`config.mk`:
```
export PLATFORM = ihp-sg13g2
export DESIGN_NAME = b2g_rr_arbiter_flat
export DESIGN_NICKNAME = d
export VERILOG_FILES = /design/src/rtl/b2g_rr_arbiter_if.sv /design/src/rtl/b2g_rr_arbiter.sv /design/src/flat_wrapper.sv
export SDC_FILE = /design/constraint.sdc
export NUM_CORES = 1
export LEC_CHECK = 0
export ABC_AREA = 1
export BUFFER_PORTS_ARGS = -buffer_cell sg13g2_buf_4
export CORE_UTILIZATION = 45
export CTS_CLUSTER_DIAMETER = 120
export DETAILED_ROUTE_END_ITERATION = 6
export MAX_ROUTING_LAYER = Metal4
export PLACE_DENSITY_LB_ADDON = 0.08
export SLEW_MARGIN = 20
export SYNTH_ARGS = -nofsm -noshare
export SYNTH_HDL_FRONTEND = slang
export SYNTH_HIERARCHICAL = 1
export SYNTH_SLANG_ARGS = --single-unit
```
`constraint.sdc`:
```
create_clock -name clk -period 1.3 [get_ports clk]
set_clock_uncertainty 0.15 [all_clocks]
set_input_delay 0 -clock clk [delete_from_list [all_inputs] [get_ports clk]]
set_output_delay 0 -clock clk [all_outputs]
set_load 0.02 [all_outputs]
```
`src/rtl/b2g_rr_arbiter_if.sv`:
```
// Handshake bundle between NREQ binary producers, the round-robin gray
// converter, and the single gray-code consumer.
interface b2g_rr_arbiter_if #(
    parameter int WIDTH = 4,
    parameter int NREQ  = 4,
    parameter int CNTW  = 16
);
    localparam int IDW = $clog2(NREQ);

    logic [NREQ-1:0]       req_valid;
    logic [NREQ*WIDTH-1:0] req_data;
    logic [NREQ-1:0]       req_ready;
    logic                  out_valid;
    logic [WIDTH-1:0]      out_gray;
    logic [IDW-1:0]        out_id;
    logic                  out_ready;
    logic [CNTW-1:0]       conv_count;

    // Arbiter side
    modport slave (
        input  req_valid, req_data, out_ready,
        output req_ready, out_valid, out_gray, out_id, conv_count
    );

    // Producer/consumer side
    modport master (
        output req_valid, req_data, out_ready,
        input  req_ready, out_valid, out_gray, out_id, conv_count
    );
endinterface

```
`src/rtl/b2g_rr_arbiter.sv`:
```
// Round-robin arbiter feeding one shared binary-to-gray converter with a
// single-entry registered output stage tagged by requester ID.
module b2g_rr_lane #(
    parameter int IDW  = 2,
    parameter int LANE = 0
) (
    input  logic [IDW-1:0] i_ptr,
    input  logic           i_valid,
    output logic           o_hi
);
    // Lane sits at or after the pointer: it wins before any wrapped lane.
    assign o_hi = i_valid && (32'(LANE) >= 32'(i_ptr));
endmodule

module b2g_rr_arbiter #(
    parameter int WIDTH = 4,
    parameter int NREQ  = 4,
    parameter int CNTW  = 16
) (
    input  logic             clk,
    input  logic             rst_n,
    b2g_rr_arbiter_if.slave  bus
);
    localparam int IDW = $clog2(NREQ);

    typedef enum logic {EMPTY = 1'b0, FULL = 1'b1} state_t;

    state_t                      r_state;
    state_t                      w_state_nxt;
    logic [WIDTH-1:0]            r_gray;
    logic [IDW-1:0]              r_id;
    logic [IDW-1:0]              r_ptr;
    logic [CNTW-1:0]             r_cnt;

    logic [NREQ-1:0][WIDTH-1:0]  w_lane_data;
    logic [NREQ-1:0]             w_hi;
    logic [NREQ-1:0]             w_cand;
    logic [NREQ-1:0]             w_ready;
    logic [IDW-1:0]              w_gnt_id;
    logic                        w_gnt_vld;
    logic                        w_slot_free;
    logic [WIDTH-1:0]            w_bin;
    logic [WIDTH-1:0]            w_gray;

    assign w_slot_free = (r_state == EMPTY) || bus.out_ready;

    for (genvar gi = 0; gi < NREQ; gi++) begin : g_lane
        assign w_lane_data[gi] = bus.req_data[gi*WIDTH +: WIDTH];

        b2g_rr_lane #(.IDW(IDW), .LANE(gi)) u_lane (
            .i_ptr   (r_ptr),
            .i_valid (bus.req_valid[gi]),
            .o_hi    (w_hi[gi])
        );
    end

    // Two-level priority: lowest lane at/after the pointer, else lowest overall.
    always_comb begin
        w_cand   = (|w_hi) ? w_hi : bus.req_valid;
        w_gnt_id = '0;
        for (int i = NREQ - 1; i >= 0; i--) begin
            if (w_cand[i]) w_gnt_id = IDW'(i);
        end
        w_gnt_vld = (|w_cand) && w_slot_free && rst_n;
        w_ready   = '0;
        if (w_gnt_vld) w_ready[w_gnt_id] = 1'b1;
    end

    assign w_bin  = w_lane_data[w_gnt_id];
    assign w_gray = w_bin ^ (w_bin >> 1);

    always_ff @(posedge clk or negedge rst_n) begin
        if (!rst_n) r_state <= EMPTY;
        else        r_state <= w_state_nxt;
    end

    always_comb begin
        w_state_nxt = r_state;
        case (r_state)
            EMPTY:   if (w_gnt_vld) w_state_nxt = FULL;
            FULL:    if (!w_gnt_vld && bus.out_ready) w_state_nxt = EMPTY;
            default: w_state_nxt = EMPTY;
        endcase
    end

    always_ff @(posedge clk or negedge rst_n) begin
        if (!rst_n) begin
            r_gray <= '0;
            r_id   <= '0;
            r_ptr  <= '0;
            r_cnt  <= '0;
        end else if (w_gnt_vld) begin
            r_gray <= w_gray;
            r_id   <= w_gnt_id;
            r_ptr  <= (w_gnt_id == IDW'(NREQ - 1)) ? '0 : w_gnt_id + 1'b1;
            r_cnt  <= r_cnt + 1'b1;
        end
    end

    assign bus.req_ready  = w_ready;
    assign bus.out_valid  = (r_state == FULL);
    assign bus.out_gray   = r_gray;
    assign bus.out_id     = r_id;
    assign bus.conv_count = r_cnt;
endmodule

```
`src/flat_wrapper.sv`:
```
// flat-port wrapper written by rule: the top's interface ports become plain ports
module b2g_rr_arbiter_flat 
#(
    parameter int WIDTH = 4,
    parameter int NREQ  = 4,
    parameter int CNTW  = 16
)
  (clk, rst_n, bus_req_valid, bus_req_data, bus_out_ready, bus_req_ready, bus_out_valid, bus_out_gray, bus_out_id, bus_conv_count);
  b2g_rr_arbiter_if #(.WIDTH(WIDTH), .NREQ(NREQ), .CNTW(CNTW)) bus_i ();
  input  logic clk;
  input  logic rst_n;
  input wire logic [$bits(bus_i.req_valid)-1:0] bus_req_valid;
  input wire logic [$bits(bus_i.req_data)-1:0] bus_req_data;
  input wire logic [$bits(bus_i.out_ready)-1:0] bus_out_ready;
  output wire logic [$bits(bus_i.req_ready)-1:0] bus_req_ready;
  output wire logic [$bits(bus_i.out_valid)-1:0] bus_out_valid;
  output wire logic [$bits(bus_i.out_gray)-1:0] bus_out_gray;
  output wire logic [$bits(bus_i.out_id)-1:0] bus_out_id;
  output wire logic [$bits(bus_i.conv_count)-1:0] bus_conv_count;
  assign bus_i.req_valid = bus_req_valid;
  assign bus_i.req_data = bus_req_data;
  assign bus_i.out_ready = bus_out_ready;
  assign bus_req_ready = bus_i.req_ready;
  assign bus_out_valid = bus_i.out_valid;
  assign bus_out_gray = bus_i.out_gray;
  assign bus_out_id = bus_i.out_id;
  assign bus_conv_count = bus_i.conv_count;
  b2g_rr_arbiter #(.WIDTH(WIDTH), .NREQ(NREQ), .CNTW(CNTW)) u_core (.clk(clk), .rst_n(rst_n), .bus(bus_i));
endmodule
```
* Word level (Yosys, flattened, before mapping)
Cells that the tools add are included.
** Word-level totals
- Flip-flop bits (word level) :: 25
- Input port bits :: 23
- Output and inout port bits :: 27
- Logic and storage cells :: 40
** Cells by class
- Add/sub/neg operators :: 2
- $lt $le $gt $ge :: 5
- Equal/unequal tests :: 1
- Multiplexer cells :: 14
- Bitwise logic cells :: 2
- Reductions and logical operators :: 11
** Operator list (number)
- $add 16x1->16 const B :: 1
- $mux 2 :: 5
- $bmux 4 s2 :: 1
- $mux 4 :: 2
- $reduce_or 4->1 :: 2
- $logic_and 1x1->1 :: 7
- $ge 1x2->1 const A :: 2
- $xor 4x3->4 :: 1
- $lt 2x3->1 const B :: 1
- $mux 1 :: 3
- $mux 3 :: 1
- $add 2x1->2 const B :: 1
- $demux 1 s2 :: 1
- $eq 2x2->1 const B :: 1
- $ge 2x1->1 const B :: 1
- $ge 2x2->1 const A :: 1
- $pmux 1 s2 :: 1
- $logic_not 1->1 :: 1
- $logic_or 1x1->1 :: 1
- $not 1->1 :: 1

* Longest topological paths before layout
Gate-level depths: netlist of the first run.
- Word-level depth :: 12
- Gate-level depth with buffers :: 15
- Mapped depth without buffers :: 15

* By module
The synthesis of the first run kept the hierarchy.
** By module, submodules not included
- b2g_rr_arbiter :: instances 1, cells each 186, area each 2716.2 um^2, sequential area each 1224.7 um^2
- b2g_rr_lane (u_core.g_lane[0].u_lane) :: instances 1, cells each 2, area each 23.6 um^2, sequential area each 0.0 um^2
- b2g_rr_lane (u_core.g_lane[2].u_lane) :: instances 1, cells each 2, area each 21.8 um^2, sequential area each 0.0 um^2
- b2g_rr_lane (u_core.g_lane[1].u_lane) :: instances 1, cells each 2, area each 18.1 um^2, sequential area each 0.0 um^2
- b2g_rr_lane (u_core.g_lane[3].u_lane) :: instances 1, cells each 1, area each 7.3 um^2, sequential area each 0.0 um^2

* Least setup slack after synthesis of the first run
Ideal clock, no wire load.
- Kind :: register to register
- Start point :: register u_core.r_ptr[1]
- End point :: register u_core.r_ptr[1]
- Setup time :: 0.119 ns
- Arrival time :: 1.172 ns
- Required time :: 1.031 ns
- Slack :: -0.141 ns
- Stages on the path, launching flop included :: 14
- Path buffers :: 1
- Period minus slack after synthesis :: 1.441 ns
- Path through :: dfrbpq_1 > a21oi_2 > nor2_2 > nand3_1 > nand2b_2 > nor2_2 > nand2_1 > nand2_1 > nor2b_2 > buf_8 > inv_8 > nor2_1 > a21oi_1 > nand2b_1
** Between the ends
- Cells in the longest elaborated chain, start to end :: 9
- Elaborated cells between the ends (all ways) :: 17
- Those cells by class :: add/sub (1); order compare (3); eq/ne (1); mux (5); reduce/logical (7)
** RTL lines
- start, declared :: line b2g_rr_arbiter.sv:32 : logic [IDW-1:0] r_ptr;
- start signal, assigned :: line b2g_rr_arbiter.sv:95 : r_ptr <= (w_gnt_id == IDW'(NREQ - 1)) ? '0 : w_gnt_id + 1'b1;
- $ge 2x2->1 * :: line b2g_rr_arbiter.sv:12 : assign o_hi = i_valid && (32'(LANE) >= 32'(i_ptr));
- $logic_and 1x1->1 * :: line b2g_rr_arbiter.sv:12
- net u_core.w_hi[2] :: line b2g_rr_arbiter.sv:36 : logic [NREQ-1:0] w_hi;
- $reduce_or 4->1 :: line b2g_rr_arbiter.sv:59 : w_cand = (|w_hi) ? w_hi : bus.req_valid;
- $mux 3 * :: line b2g_rr_arbiter.sv:59
- $mux 2 (3 in series) :: line b2g_rr_arbiter.sv:62 : if (w_cand[i]) w_gnt_id = IDW'(i);
- $add 2x1->2 or $eq 2x2->1 (tied branches) :: line b2g_rr_arbiter.sv:95
- $mux 2 :: line b2g_rr_arbiter.sv:95
The timed path passes the listed nets; every way through them passes the cells marked *.
A chain may end at the register's enable or synchronous reset.

* Final worst setup path of the first run
- Start point :: register u_core.r_ptr[1]
- End point :: register u_core.r_gray[2] (netlist: u_core/bus.out_gray[2])
** Between the ends
- Cells in the longest elaborated chain, start to end :: 10
- Elaborated cells between the ends (all ways) :: 17
- Those cells by class :: order compare (3); mux (6); bitwise (1); reduce/logical (7)
** RTL lines
- $ge 2x2->1 * :: line b2g_rr_arbiter.sv:12
- $logic_and 1x1->1 * :: line b2g_rr_arbiter.sv:12
- net u_core.w_hi[2] :: line b2g_rr_arbiter.sv:36
- $reduce_or 4->1 :: line b2g_rr_arbiter.sv:59
- $mux 3 * :: line b2g_rr_arbiter.sv:59
- $mux 2 (3 in series) :: line b2g_rr_arbiter.sv:62
- $bmux 4 s2 :: line b2g_rr_arbiter.sv:69 : assign w_bin = w_lane_data[w_gnt_id];
- $mux 4 (not written as such) :: line b2g_rr_arbiter.sv:69
- $xor 4x3->4 :: line b2g_rr_arbiter.sv:70 : assign w_gray = w_bin ^ (w_bin >> 1);
- end signal, assigned :: line b2g_rr_arbiter.sv:93 : r_gray <= w_gray;
- end, declared :: line b2g_rr_arbiter.sv:30 : logic [WIDTH-1:0] r_gray;
The timed path passes the listed nets; every way through them passes the cells marked *. The select of a mux whose other input is x is not followed.

==> metrics.log, run 1 <==
INFO  metric status = finished, violations left
INFO  metric failed_checks = hold timing, setup timing
INFO  metric synth.top_cell.area_share = between 40% and 50%
INFO  metric final_design_area_no_fill = around 0.0044 mm²
INFO  metric clock_slew_at_reported_path_ffs = 0.05 ns
INFO  metric power_per_cell_area = approximately 750 mW/mm²
INFO  metric global_route.peak_usage_layer = Metal2
INFO  metric insertedDiodeCount = 0
INFO  metric number_of_antenna_violations_at_the_first_check_in_global_routing = 0
INFO  metric hpwl = about 5.0 mm
INFO  metric floorplan.initialDensity = a little under half
INFO  metric yosys_warnings = 8
INFO  metric fp.coreArea = 0.00591 mm²
INFO  metric worstSkewPairLatency = 0.19 ns
INFO  metric fin_nets = about 340
INFO  metric route.metal4.wl = 179 µm
INFO  metric setup_viol = 28
INFO  metric mappedNetlistNets = ~220
INFO  metric slew_violations = 0
INFO  metric buffer_ports.inserted = between 40 and 50
INFO  metric crit_end_element = register
INFO  metric cts.htree.levels = 2
INFO  metric layout_setup_ws = -0.305 ns
INFO  metric wl_metal2 = roughly 3.8 mm
INFO  metric avgRoutedWirePerCell = approximately 20 µm
INFO  metric library_cell_occupying_the_most_area_in_the_post_synthesis_netlist = dfrbpq_1
INFO  metric cp_data_required_time = 1.23 ns
INFO  metric min-delay-path-class = input pin to async pin
INFO  metric tightest_pin_transition = 0.210 ns
INFO  metric globalplace.congestion = around 0.67
INFO  metric irDropWorstVdd = around 9 mV
INFO  metric detail-route-antenna-nets = 0
INFO  metric reg2reg_to = u_core/bus.out_gray[2]$_DFFE_PN0P_
INFO  metric leakage = roughly 140 nW
INFO  metric synthesis_to_finish_area_growth = 57.1%
INFO  metric cts_max_path_buffers = 2
INFO  metric fillerInstances = around 270
INFO  metric grt_first_pass_wirelength = 10.6 mm
INFO  metric metal3_wirelength = ~2.5 mm
INFO  metric p_total = between 0.003 and 0.004 W
INFO  metric design.die.area = between 0.01 and 0.015 mm²
INFO  metric fp.dieH = between 100 and 150 µm
INFO  metric post_synthesis_cell_count = 193
INFO  metric multiInputGateArea = approximately 0.0015 mm²
INFO  metric slew_headroom = 91.6%
INFO  metric synth_seq_area_share = between 40 and 50%
INFO  metric drt_first_iter_violations = just under 100
INFO  metric area_occupied_by_registers = ~0.0012 mm²
INFO  metric number_of_cts_inserted_buffers = 5
INFO  metric grt_overflow_total = 0
INFO  metric post_synth.cell_area_avg = 14.4 µm²
INFO  metric yosys_register_bits = 25
INFO  metric critical_path.startpoint_type = register
INFO  metric ctsHoldBuffers = 5
INFO  metric finish.utilization = 74.0%
INFO  metric drt_pre_antenna_iters = 4
INFO  metric max_cap_viol_count = 0
INFO  metric slack_of_the_worst_reg_to_reg_path = -0.30 ns
INFO  metric vias = 1636
INFO  metric die_w = ~110 µm
INFO  metric floorplan.io_pins = 50
INFO  metric globalRouteTotalUtil = between 10% and 20%
INFO  metric first_global_vias = 1707
INFO  metric layout-drive-gt1-share = between 40% and 50%
INFO  metric clock_tree_from_tritoncts = built
INFO  metric grt_setup_unrepaired = yes
INFO  metric finalHoldWorstSlack = -0.126 ns
INFO  metric synth.distinct_cells = 28
INFO  metric grt.metal4_usage = less than 1%
INFO  metric detail_route.vias_per_cell = around 5.2
INFO  metric worstSetupPathType = register to register
INFO  metric primary_flip_flop_cell_chosen_by_synthesis_mapping = dfrbpq_1
INFO  metric yosys-top-cells-area = dfrbpq_1, nand2_1, nand3_1
INFO  metric fanout_violations = 0
INFO  metric drt_drc_violations_left = 0
INFO  metric use_metal2 = between 15 and 20%
INFO  metric use_metal3 = 10.3%
INFO  metric pin_count_of_the_biggest_net_entering_global_routing = 9
INFO  metric timing.critical_path.fanout_max = 5
INFO  metric crit_arrival = between 1.5 and 2 ns
INFO  metric clk_root_buffer_cell = buf_4
INFO  metric floorplan.tapcells = 0
INFO  metric crit-reg2reg-launch = u_core/r_ptr[1]$_DFFE_PN0P_
INFO  metric layout_min_cycle_time = 1.60 ns
INFO  metric timing.final.crit_share = 123%
INFO  metric hold_vio_cnt_final = 5
INFO  metric detail_route.wirelength = roughly 6.5 mm
INFO  metric fin_setup_tns = -6.08 ns
INFO  metric timing.fmax = 623 MHz
INFO  metric fp-row-count = 20
INFO  metric mappedNetlistArea = roughly 0.0028 mm²
INFO  metric clk_sink_count = 25
INFO  metric detailed_place.area = ~0.0038 mm²
INFO  metric worst-r2r-cell-count = 14
==> cell usage in the layout (no fill, tap or decap), types with 3 or more instances in the layout <==
master | netlist | final
buf_1 | 1 | 45
buf_4 | 1 | 51
nand3_1 | 20 | 20
nor2b_1 | 7 | 4
a21oi_1 | 6 | 5
buf_2 | 1 | 16
xor2_1 | 3 | 3
xnor2_1 | 11 | 11
nor2_2 | 8 | 20
nand2_2 | 3 | 17
inv_2 | 3 | 4
dfrbpq_1 | 25 | 20
nand2_1 | 42 | 28
inv_1 | 16 | 18
dlygate4sd3_1 | 0 | 5
buf_8 | 2 | 5
dfrbpq_2 | 0 | 5
nor2b_2 | 2 | 5
nor2_1 | 17 | 5
nand2b_1 | 4 | 4
nor3_2 | 5 | 9
==> worst max-delay path by stage <==
stage / slack [ns] / startpoint / cells past startpoint / end
3_3_place_gp: -0.11 / u_core/r_ptr[0]$_DFFE_PN0P_ / 13 / u_core/bus.out_gray[2]$_DFFE_PN0P_
4_1_cts: -0.28 / u_core/r_ptr[1]$_DFFE_PN0P_ / 14 / bus_req_ready[3]
5_1_grt: -0.40 / u_core/r_ptr[1]$_DFFE_PN0P_ / 14 / bus_req_ready[2]
3_5_place_dp: -0.19 / u_core/r_ptr[1]$_DFFE_PN0P_ / 13 / u_core/bus.out_gray[0]$_DFFE_PN0P_
6_report: -0.30 / u_core/r_ptr[1]$_DFFE_PN0P_ / 14 / u_core/bus.out_gray[2]$_DFFE_PN0P_
2_1_floorplan: -0.06 / u_core/bus.conv_count[1]$_DFFE_PN0P_ / 8 / u_core/bus.conv_count[15]$_DFFE_PN0P_
==> synthesized netlist by cell type (4+ instances only) <==
master / n
a21oi_1: 6
dfrbpq_1: 25
inv_1: 16
nand2_1: 42
nand2b_1: 4
nand3_1: 20
nor2_1: 17
nor2_2: 8
nor2b_1: 7
nor3_1: 5
nor3_2: 5
xnor2_1: 11
==> metal layers <==
layer | up-vias | part of all wire (%)
Metal1 | 870 | -
Metal2 | 726 | 59
Metal3 | 40 | 39
Metal4 | 0 | 2.8
Metal5 | - | 0
==> cell type report <==
class | instances | share of cell area [%]
Timing Repair Buffer | 119 | 32.7
Clock buffer | 5 | 1.66
Clock inverter | 3 | 0.373
Multi-Input combinational cell | 143 | 34.2
Sequential cell | 25 | 28.2
Inverter | 20 | 2.94
==> critical path, stage by stage, from the launching register on <==
cell      delay [ns]
dfrbpq_2        0.22
a21oi_2         0.08
nor2_2          0.12
nand3_1         0.13
nand2b_2        0.07
nor2_2          0.06
buf_1           0.08
buf_2           0.08
nand2_2         0.04
nor2b_2         0.04
nor3_1          0.17
nand2_2         0.09
nand2_2         0.04
nand3_1         0.07
nand2_1         0.04
==> report_power, final <==
part,total [W],internal [W],switching [W]
Sequential,0.00145,0.00135,0.0000959
Clock,0.000313,0.000149,0.000163
Combinational,0.00152,0.000753,0.000769
==> logic make-up after synthesis <==
kind of cell / synth area share, %
buffers and inverters: 7.36
and+or+nand+nor: 38.2
DFF: 43.9
AOI/OAI and AO/OA: 3.26
xor gates and xnor gates: 7.29
==> per-stage QoR <==
stage	instances	setup slack (ns)
after floorplan	193	-0.0588
after global placement	280	-0.111
after detailed placement	280	-0.186
after CTS	311	-0.276
after global routing	315	-0.400
final	315	-0.305
==> registers in the layout, summed over array words and instances, names as in the netlist <==
register,flops
u_core/bus.conv_count,16
u_core/bus.out_id,2
u_core/bus.out_gray,4
u_core/bus.out_valid,1
u_core/r_ptr,2
==> repair_timing <==
item | CTS | global route
pin swaps | 13 | 12
endpoints found under the hold margin | 9 | 5
setup buffers | 19 | 8
resized for setup | 39 | 14
endpoints found under the setup margin | 28 | 28
No activity file was read; power rests on OpenSTA's default activity.
==> run 2: changes to the inputs <==
--- a/config.mk
+++ b/config.mk
@@ -8,6 +8,7 @@
 export ABC_AREA = 1
 export BUFFER_PORTS_ARGS = -buffer_cell sg13g2_buf_4
 export CORE_UTILIZATION = 45
+export CTS_BUF_LIST = sg13g2_buf_2
 export CTS_CLUSTER_DIAMETER = 120
 export DETAILED_ROUTE_END_ITERATION = 6
 export MAX_ROUTING_LAYER = Metal4
==> metrics.log, run 2 (same netlist as run 1, synthesis figures left out) <==
INFO  metric crit_end_element = register
INFO  metric worstSetupPathType = register to register
INFO  metric p_sw = around 0.0010 W
INFO  metric floorplan.io_pins = 50
INFO  metric layout_setup_ws = -0.350 ns
INFO  metric detail_route.vias_per_cell = about 5.3
INFO  metric clock_slew_at_reported_path_ffs = roughly 0.08 ns
INFO  metric pre_cts_ws = -0.186 ns
INFO  metric worstSkewPairLatency = 0.21 ns
INFO  metric detail-route-antenna-nets = 0
INFO  metric number_of_cts_inserted_buffers = 5
INFO  metric die_w = between 100 and 150 µm
INFO  metric p_int = roughly 0.0022 W
INFO  metric grt_overflow_total = 0
INFO  metric clock_tree_from_tritoncts = built
INFO  metric ctsHoldBuffers = 5
INFO  metric cp_data_required_time = 1.24 ns
INFO  metric multiInputGateArea = 0.00149 mm²
INFO  metric max_cap_viol_count = 0
INFO  metric largest_register_ffs = 16
INFO  metric leakage = ~130 nW
INFO  metric hpwl = 5.02 mm
INFO  metric layout_min_cycle_time = between 1.5 and 2 ns
INFO  metric vias = 1697
INFO  metric crit-reg2reg-launch = u_core/r_ptr[1]$_DFFE_PN0P_
INFO  metric floorplan.tapcells = 0
INFO  metric layout-drive-gt1-share = 43.4%
INFO  metric slack_of_the_worst_reg_to_reg_path = -0.35 ns
INFO  metric mostFrequentLayoutCell = buf_1
INFO  metric setup_viol = 28
INFO  metric drt_pre_antenna_iters = 4
INFO  metric slew_violations = 0
INFO  metric grt_first_pass_wirelength = ~11 mm
INFO  metric first_global_vias = about 1700
INFO  metric clk_sink_count = 25
INFO  metric cts.htree.levels = 2
INFO  metric power_switching_share = between 30% and 40%
INFO  metric insertedDiodeCount = 0
INFO  metric timing.critical_path.from = u_core/r_ptr[1]$_DFFE_PN0P_
INFO  metric cts_max_path_buffers = 2
INFO  metric timing.fmax = between 600 and 700 MHz
INFO  metric avgRoutedWirePerCell = about 22 µm
INFO  metric hold_vio_cnt_final = 5
INFO  metric mostFrequentLayoutCells = buf_1, buf_4, nand2_1
INFO  metric failed_checks = hold timing, setup timing
INFO  metric number_of_antenna_violations_at_the_first_check_in_global_routing = 0
INFO  metric buffer_ports.inserted = 49
INFO  metric critical_path.slowest_cell = dfrbpq_2
INFO  metric timing.final.crit_share = 127%
INFO  metric critical_path.startpoint_type = register
INFO  metric pwr-share-clk = under 10%
INFO  metric tightest_pin_transition = ~0.22 ns
INFO  metric globalplace.congestion = roughly 0.67
INFO  metric irDropWorstVdd = approximately 9.7 mV
INFO  metric timing.critical_path.fanout_max = 5
INFO  metric fillerInstances = roughly 250
INFO  metric floorplan.initialDensity = around 47%
INFO  metric drt_drc_violations_left = 0
INFO  metric synthesis_to_finish_area_growth = 60.6%
INFO  metric fp.coreArea = 0.00591 mm²
INFO  metric grt_setup_unrepaired = yes
INFO  metric fin_nets = 340
INFO  metric crit_arrival = 1.59 ns
INFO  metric finalHoldWorstSlack = -0.160 ns
INFO  metric slew_headroom = approximately 91%
INFO  metric crit_path_max_cell_delay = roughly 0.23 ns
INFO  metric fp.dieH = 114 µm
INFO  metric area_occupied_by_registers = around 0.0012 mm²
INFO  metric globalRouteTotalUtil = a little over a tenth
INFO  metric timing.critical_path.cells = a21oi_2, nor2_2, nand3_1, nand2b_1, nor2_2, nand2_2, nand2_2, nor2b_2, buf_8, buf_1, buf_16, nand3_1, xnor2_1
INFO  metric share_comb_of_total_power = between 40% and 50%
INFO  metric fin_setup_tns = -7.61 ns
INFO  metric clk_root_buffer_cell = buf_2
INFO  metric pin_count_of_the_biggest_net_entering_global_routing = 9
INFO  metric fanout_violations = 0
INFO  metric drt_first_iter_violations = approximately 80
INFO  metric status = finished, violations left
INFO  metric seqPwrFrac = around 44%
INFO  metric design.die.area = roughly 0.013 mm²
INFO  metric fp-row-count = 20
INFO  metric detail_route.wirelength = between 6 and 7 mm
INFO  metric min-delay-path-class = input pin to async pin
INFO  metric power_per_cell_area = 730 mW/mm²
[run 2: repair_timing]
action                     4_1_cts  5_1_grt
setup endpoints to repair       28       28
pin swaps                       11       14
setup buffers                   19       11
hold endpoints to repair         9        5
gates resized for setup         28       32
[run 2: final timing paths]
check / to / depth (start not counted)
setup / recovery: u_core/bus.conv_count[15]$_DFFE_PN0P_ / 13
min in group clk: u_core/bus.out_valid$_DFF_PN0_ / 4
max in group asynchronous: u_core/bus.out_gray[0]$_DFFE_PN0P_ / 3
setup reg to reg: u_core/bus.conv_count[15]$_DFFE_PN0P_ / 13
hold / removal: u_core/r_ptr[1]$_DFFE_PN0P_ / 1
hold reg to reg: u_core/bus.out_gray[1]$_DFFE_PN0P_ / 2
[run 2: metrics by stage]
| stage | cell area (µm²) | power (W) | utilization [%] | cells |
|---|---|---|---|---|
| finish | 4480 | 0.00327 | 75.7 | 318 |
| global route | 4480 | 0.00347 | 75.7 | 318 |
| CTS | 4280 | 0.00314 | 72.4 | 311 |
| detailed placement | 3820 | 0.00271 | 64.7 | 280 |
| global placement | 3820 | 0.00268 | 64.7 | 280 |
| floorplan | 2850 | 0.00217 | - | 193 |
[run 2: power by group through the flow]
stage	Sequential [W]	Combinational, W	Clock, W
floorplan	0.00158	0.000589	0
global placement	0.00146	0.00122	0
detailed placement	0.00147	0.00125	0
CTS	0.00145	0.00144	0.000254
global route	0.00146	0.00172	0.000292
finish	0.00144	0.00158	0.000246
[run 2: area by class of cell]
cell class | count | share of cell area (%)
timing repair buffer | 122 | 35.0
multi-input combinational | 143 | 33.2
sequential | 25 | 27.6
inverter | 20 | 2.88
clock buffer | 5 | 1.01
clock inverter | 3 | 0.365
[run 2: per-layer routing]
metal	track usage (%)	share of wire (%)	wire length [µm]
Metal5	-	0	0
Metal2	20.5	58	3980
Metal4	0.150	4.6	312
Metal3	10.6	37	2560
[run 2: critical path, delay by kind of cell (launching register included)]
kind / cells / cell delay (ns)
buffers and inverters: 3 / 0.30
AO/OA/AOI/OAI: 1 / 0.08
AND/OR/NAND/NOR: 8 / 0.65
flip-flops: 1 / 0.23
XOR/XNOR: 1 / 0.12
==> run 3: changes to the inputs <==
--- a/config.mk
+++ b/config.mk
@@ -7,7 +7,7 @@
 export LEC_CHECK = 0
 export ABC_AREA = 1
 export BUFFER_PORTS_ARGS = -buffer_cell sg13g2_buf_4
-export CORE_UTILIZATION = 45
+export CORE_UTILIZATION = 49
 export CTS_BUF_LIST = sg13g2_buf_2
 export CTS_CLUSTER_DIAMETER = 120
 export DETAILED_ROUTE_END_ITERATION = 6
==> metrics.log, run 3 (same netlist as run 1, synthesis figures left out) <==
INFO  metric timing.critical_path.fanout_max = 7
INFO  metric slew_headroom = slightly above 90%
INFO  metric die_w = ~110 µm
INFO  metric crit-reg2reg-launch = u_core/r_ptr[1]$_DFFE_PN0P_
INFO  metric status = finished, violations left
INFO  metric cts_max_path_buffers = 2
INFO  metric clock_slew_at_reported_path_ffs = 0.08 ns
INFO  metric buffer_ports.inserted = 49
INFO  metric placed_cells = 282
INFO  metric worstSetupPathType = register to register
INFO  metric fp-row-count = 19
INFO  metric floorplan.initialDensity = between 50% and 60%
INFO  metric drt_pre_antenna_iters = 5
INFO  metric layout-drive-gt1-share = a little under half
INFO  metric first_global_vias = 1754
INFO  metric fin_nets = around 350
INFO  metric clk_sink_count = 25
INFO  metric hold_vio_cnt_final = 0
INFO  metric clk_root_buffer_cell = buf_2
INFO  metric tightest_pin_transition = between 0.2 and 0.25 ns
INFO  metric globalplace.congestion = 0.674
INFO  metric timing.final.crit_share = 131%
INFO  metric design.die.area = between 0.01 and 0.015 mm²
INFO  metric failed_checks = setup timing
INFO  metric mostFrequentLayoutCell = buf_1
INFO  metric power_switching_share = around a third
INFO  metric worst-r2r-cell-count = 14
INFO  metric synthesis_to_finish_area_growth = 66.4%
INFO  metric timing.fmax = 585 MHz
INFO  metric globalRouteTotalUtil = 10.9%
INFO  metric final_cells = 329
INFO  metric grt_overflow_total = 0
INFO  metric avgRoutedWirePerCell = around 24 µm
INFO  metric share_comb_of_total_power = between 50 and 60%
INFO  metric vias = 1875
INFO  metric slew_violations = 0
INFO  metric mostFrequentLayoutCells = buf_1, buf_4, nand2_1
INFO  metric insertedDiodeCount = 0
INFO  metric seqPwrFrac = 42.5%
INFO  metric critical_path.startpoint_type = register
INFO  metric cp_data_required_time = approximately 1.2 ns
INFO  metric hpwl = between 4 and 5 mm
INFO  metric p_int = 0.00229 W
INFO  metric multiInputGateArea = 0.00149 mm²
INFO  metric grt_setup_unrepaired = yes
INFO  metric p_total = approximately 0.0034 W
INFO  metric layout_min_cycle_time = 1.71 ns
INFO  metric reg2reg_to = u_core/bus.conv_count[3]$_DFFE_PN0P_
INFO  metric crit_arrival = between 1.5 and 2 ns
INFO  metric drt_drc_violations_left = 0
INFO  metric detail-route-antenna-nets = 0
INFO  metric crit_end_element = register
INFO  metric pwr-share-clk = roughly 7.4%
INFO  metric fin_setup_tns = -9.18 ns
INFO  metric worstSkewPairLatency = around 0.21 ns
INFO  metric max_cap_viol_count = 0
INFO  metric grt_first_pass_wirelength = around 11 mm
INFO  metric leakage = 100 nW
INFO  metric area_occupied_by_registers = about 0.0012 mm²
INFO  metric setup_viol = 29
INFO  metric pre_cts_ws = -0.187 ns
INFO  metric largest_register_ffs = 16
INFO  metric slack_of_the_worst_reg_to_reg_path = -0.41 ns
INFO  metric drt_first_iter_violations = between 200 and 250
INFO  metric finalHoldWorstSlack = 0.0511 ns
INFO  metric layout_setup_ws = -0.408 ns
INFO  metric floorplan.tapcells = 0
INFO  metric fp.dieH = approximately 110 µm
INFO  metric number_of_cts_inserted_buffers = 5
INFO  metric fp.coreArea = 0.00538 mm²
INFO  metric pin_count_of_the_biggest_net_entering_global_routing = 9
INFO  metric detail_route.vias_per_cell = ~5.7
INFO  metric min-delay-path-class = input pin to async pin
INFO  metric clock_tree_from_tritoncts = built
INFO  metric p_sw = roughly 0.0011 W
INFO  metric floorplan.io_pins = 50
INFO  metric irDropWorstVdd = about 13 mV
INFO  metric power_per_cell_area = ~730 mW/mm²
INFO  metric detail_route.wirelength = around 7.9 mm
INFO  metric cts.htree.levels = 2
INFO  metric number_of_antenna_violations_at_the_first_check_in_global_routing = 0
INFO  metric fillerInstances = roughly 170
INFO  metric fanout_violations = 0
## run 3: changes by cell type in the layout (fill, tap and decap cells not counted), sizes merged
cell         previous run  this run
buf                   122       132
dlygate4sd3             5         6
## run 3: power by group through the flow
| stage | logic [W] | registers (W) | clock network, W |
|---|---|---|---|
| after detailed placement | 0.00127 | 0.00146 | 0 |
| after CTS | 0.00149 | 0.00144 | 0.000252 |
| after floorplan | 0.000589 | 0.00158 | 0 |
| after global routing | 0.00183 | 0.00146 | 0.000291 |
| after global placement | 0.00124 | 0.00146 | 0 |
| final | 0.00170 | 0.00145 | 0.000251 |
## run 3: critical path, stage by stage, from the launching register on
cell,delay (ns)
dfrbpq_2,0.24
a21oi_2,0.08
nor2_2,0.11
nand3_1,0.13
nand2b_2,0.07
nor2_2,0.05
nand2_2,0.04
nand2_2,0.06
nor2b_2,0.08
buf_8,0.10
inv_8,0.03
buf_2,0.09
buf_16,0.09
nor3_2,0.12
xor2_1,0.13
## run 3: cell type report
type	count	share of cell area, %
Timing Repair Buffer	133	37.1
Multi-Input combinational cell	143	32.2
Sequential cell	25	26.6
Inverter	20	2.82
Clock buffer	5	0.978
Clock inverter	3	0.352
## run 3: how the worst max path moves through the flow
stage | startpoint | slack [ns] | to | cells after the start
floorplan | u_core/bus.conv_count[1]$_DFFE_PN0P_ | -0.06 | u_core/bus.conv_count[15]$_DFFE_PN0P_ | 8
global placement | u_core/r_ptr[0]$_DFFE_PN0P_ | -0.12 | u_core/bus.out_gray[1]$_DFFE_PN0P_ | 13
detailed placement | u_core/r_ptr[1]$_DFFE_PN0P_ | -0.19 | u_core/bus.out_gray[0]$_DFFE_PN0P_ | 14
CTS | u_core/r_ptr[1]$_DFFE_PN0P_ | -0.30 | bus_req_ready[3] | 14
global route | u_core/r_ptr[1]$_DFFE_PN0P_ | -0.51 | u_core/bus.conv_count[3]$_DFFE_PN0P_ | 14
finish | u_core/r_ptr[1]$_DFFE_PN0P_ | -0.41 | u_core/bus.conv_count[3]$_DFFE_PN0P_ | 14
## run 3: per-stage QoR
stage | util [%] | instance area, µm²
finish | 86.2 | 4640
global route | 86.2 | 4640
CTS | 81.4 | 4380
detailed placement | 71.3 | 3830
global placement | 71.3 | 3830
floorplan | - | 2850
## run 3: repair_timing
action                                 4_1_cts  5_1_grt
endpoints found under the hold margin        8        0
hold buffers                                 6        0
setup endpoints to repair                   28       29
gates resized for setup                     32       38
setup buffers                               28        9
pin swaps                                   17       22
## run 3: per-layer routing
layer	track usage, %	wire (µm)	vias to the layer above
Metal5	-	0	-
Metal4	0.475	777	0
Metal3	11.1	2980	142
Metal2	21.2	4160	835
Metal1	-	-	898
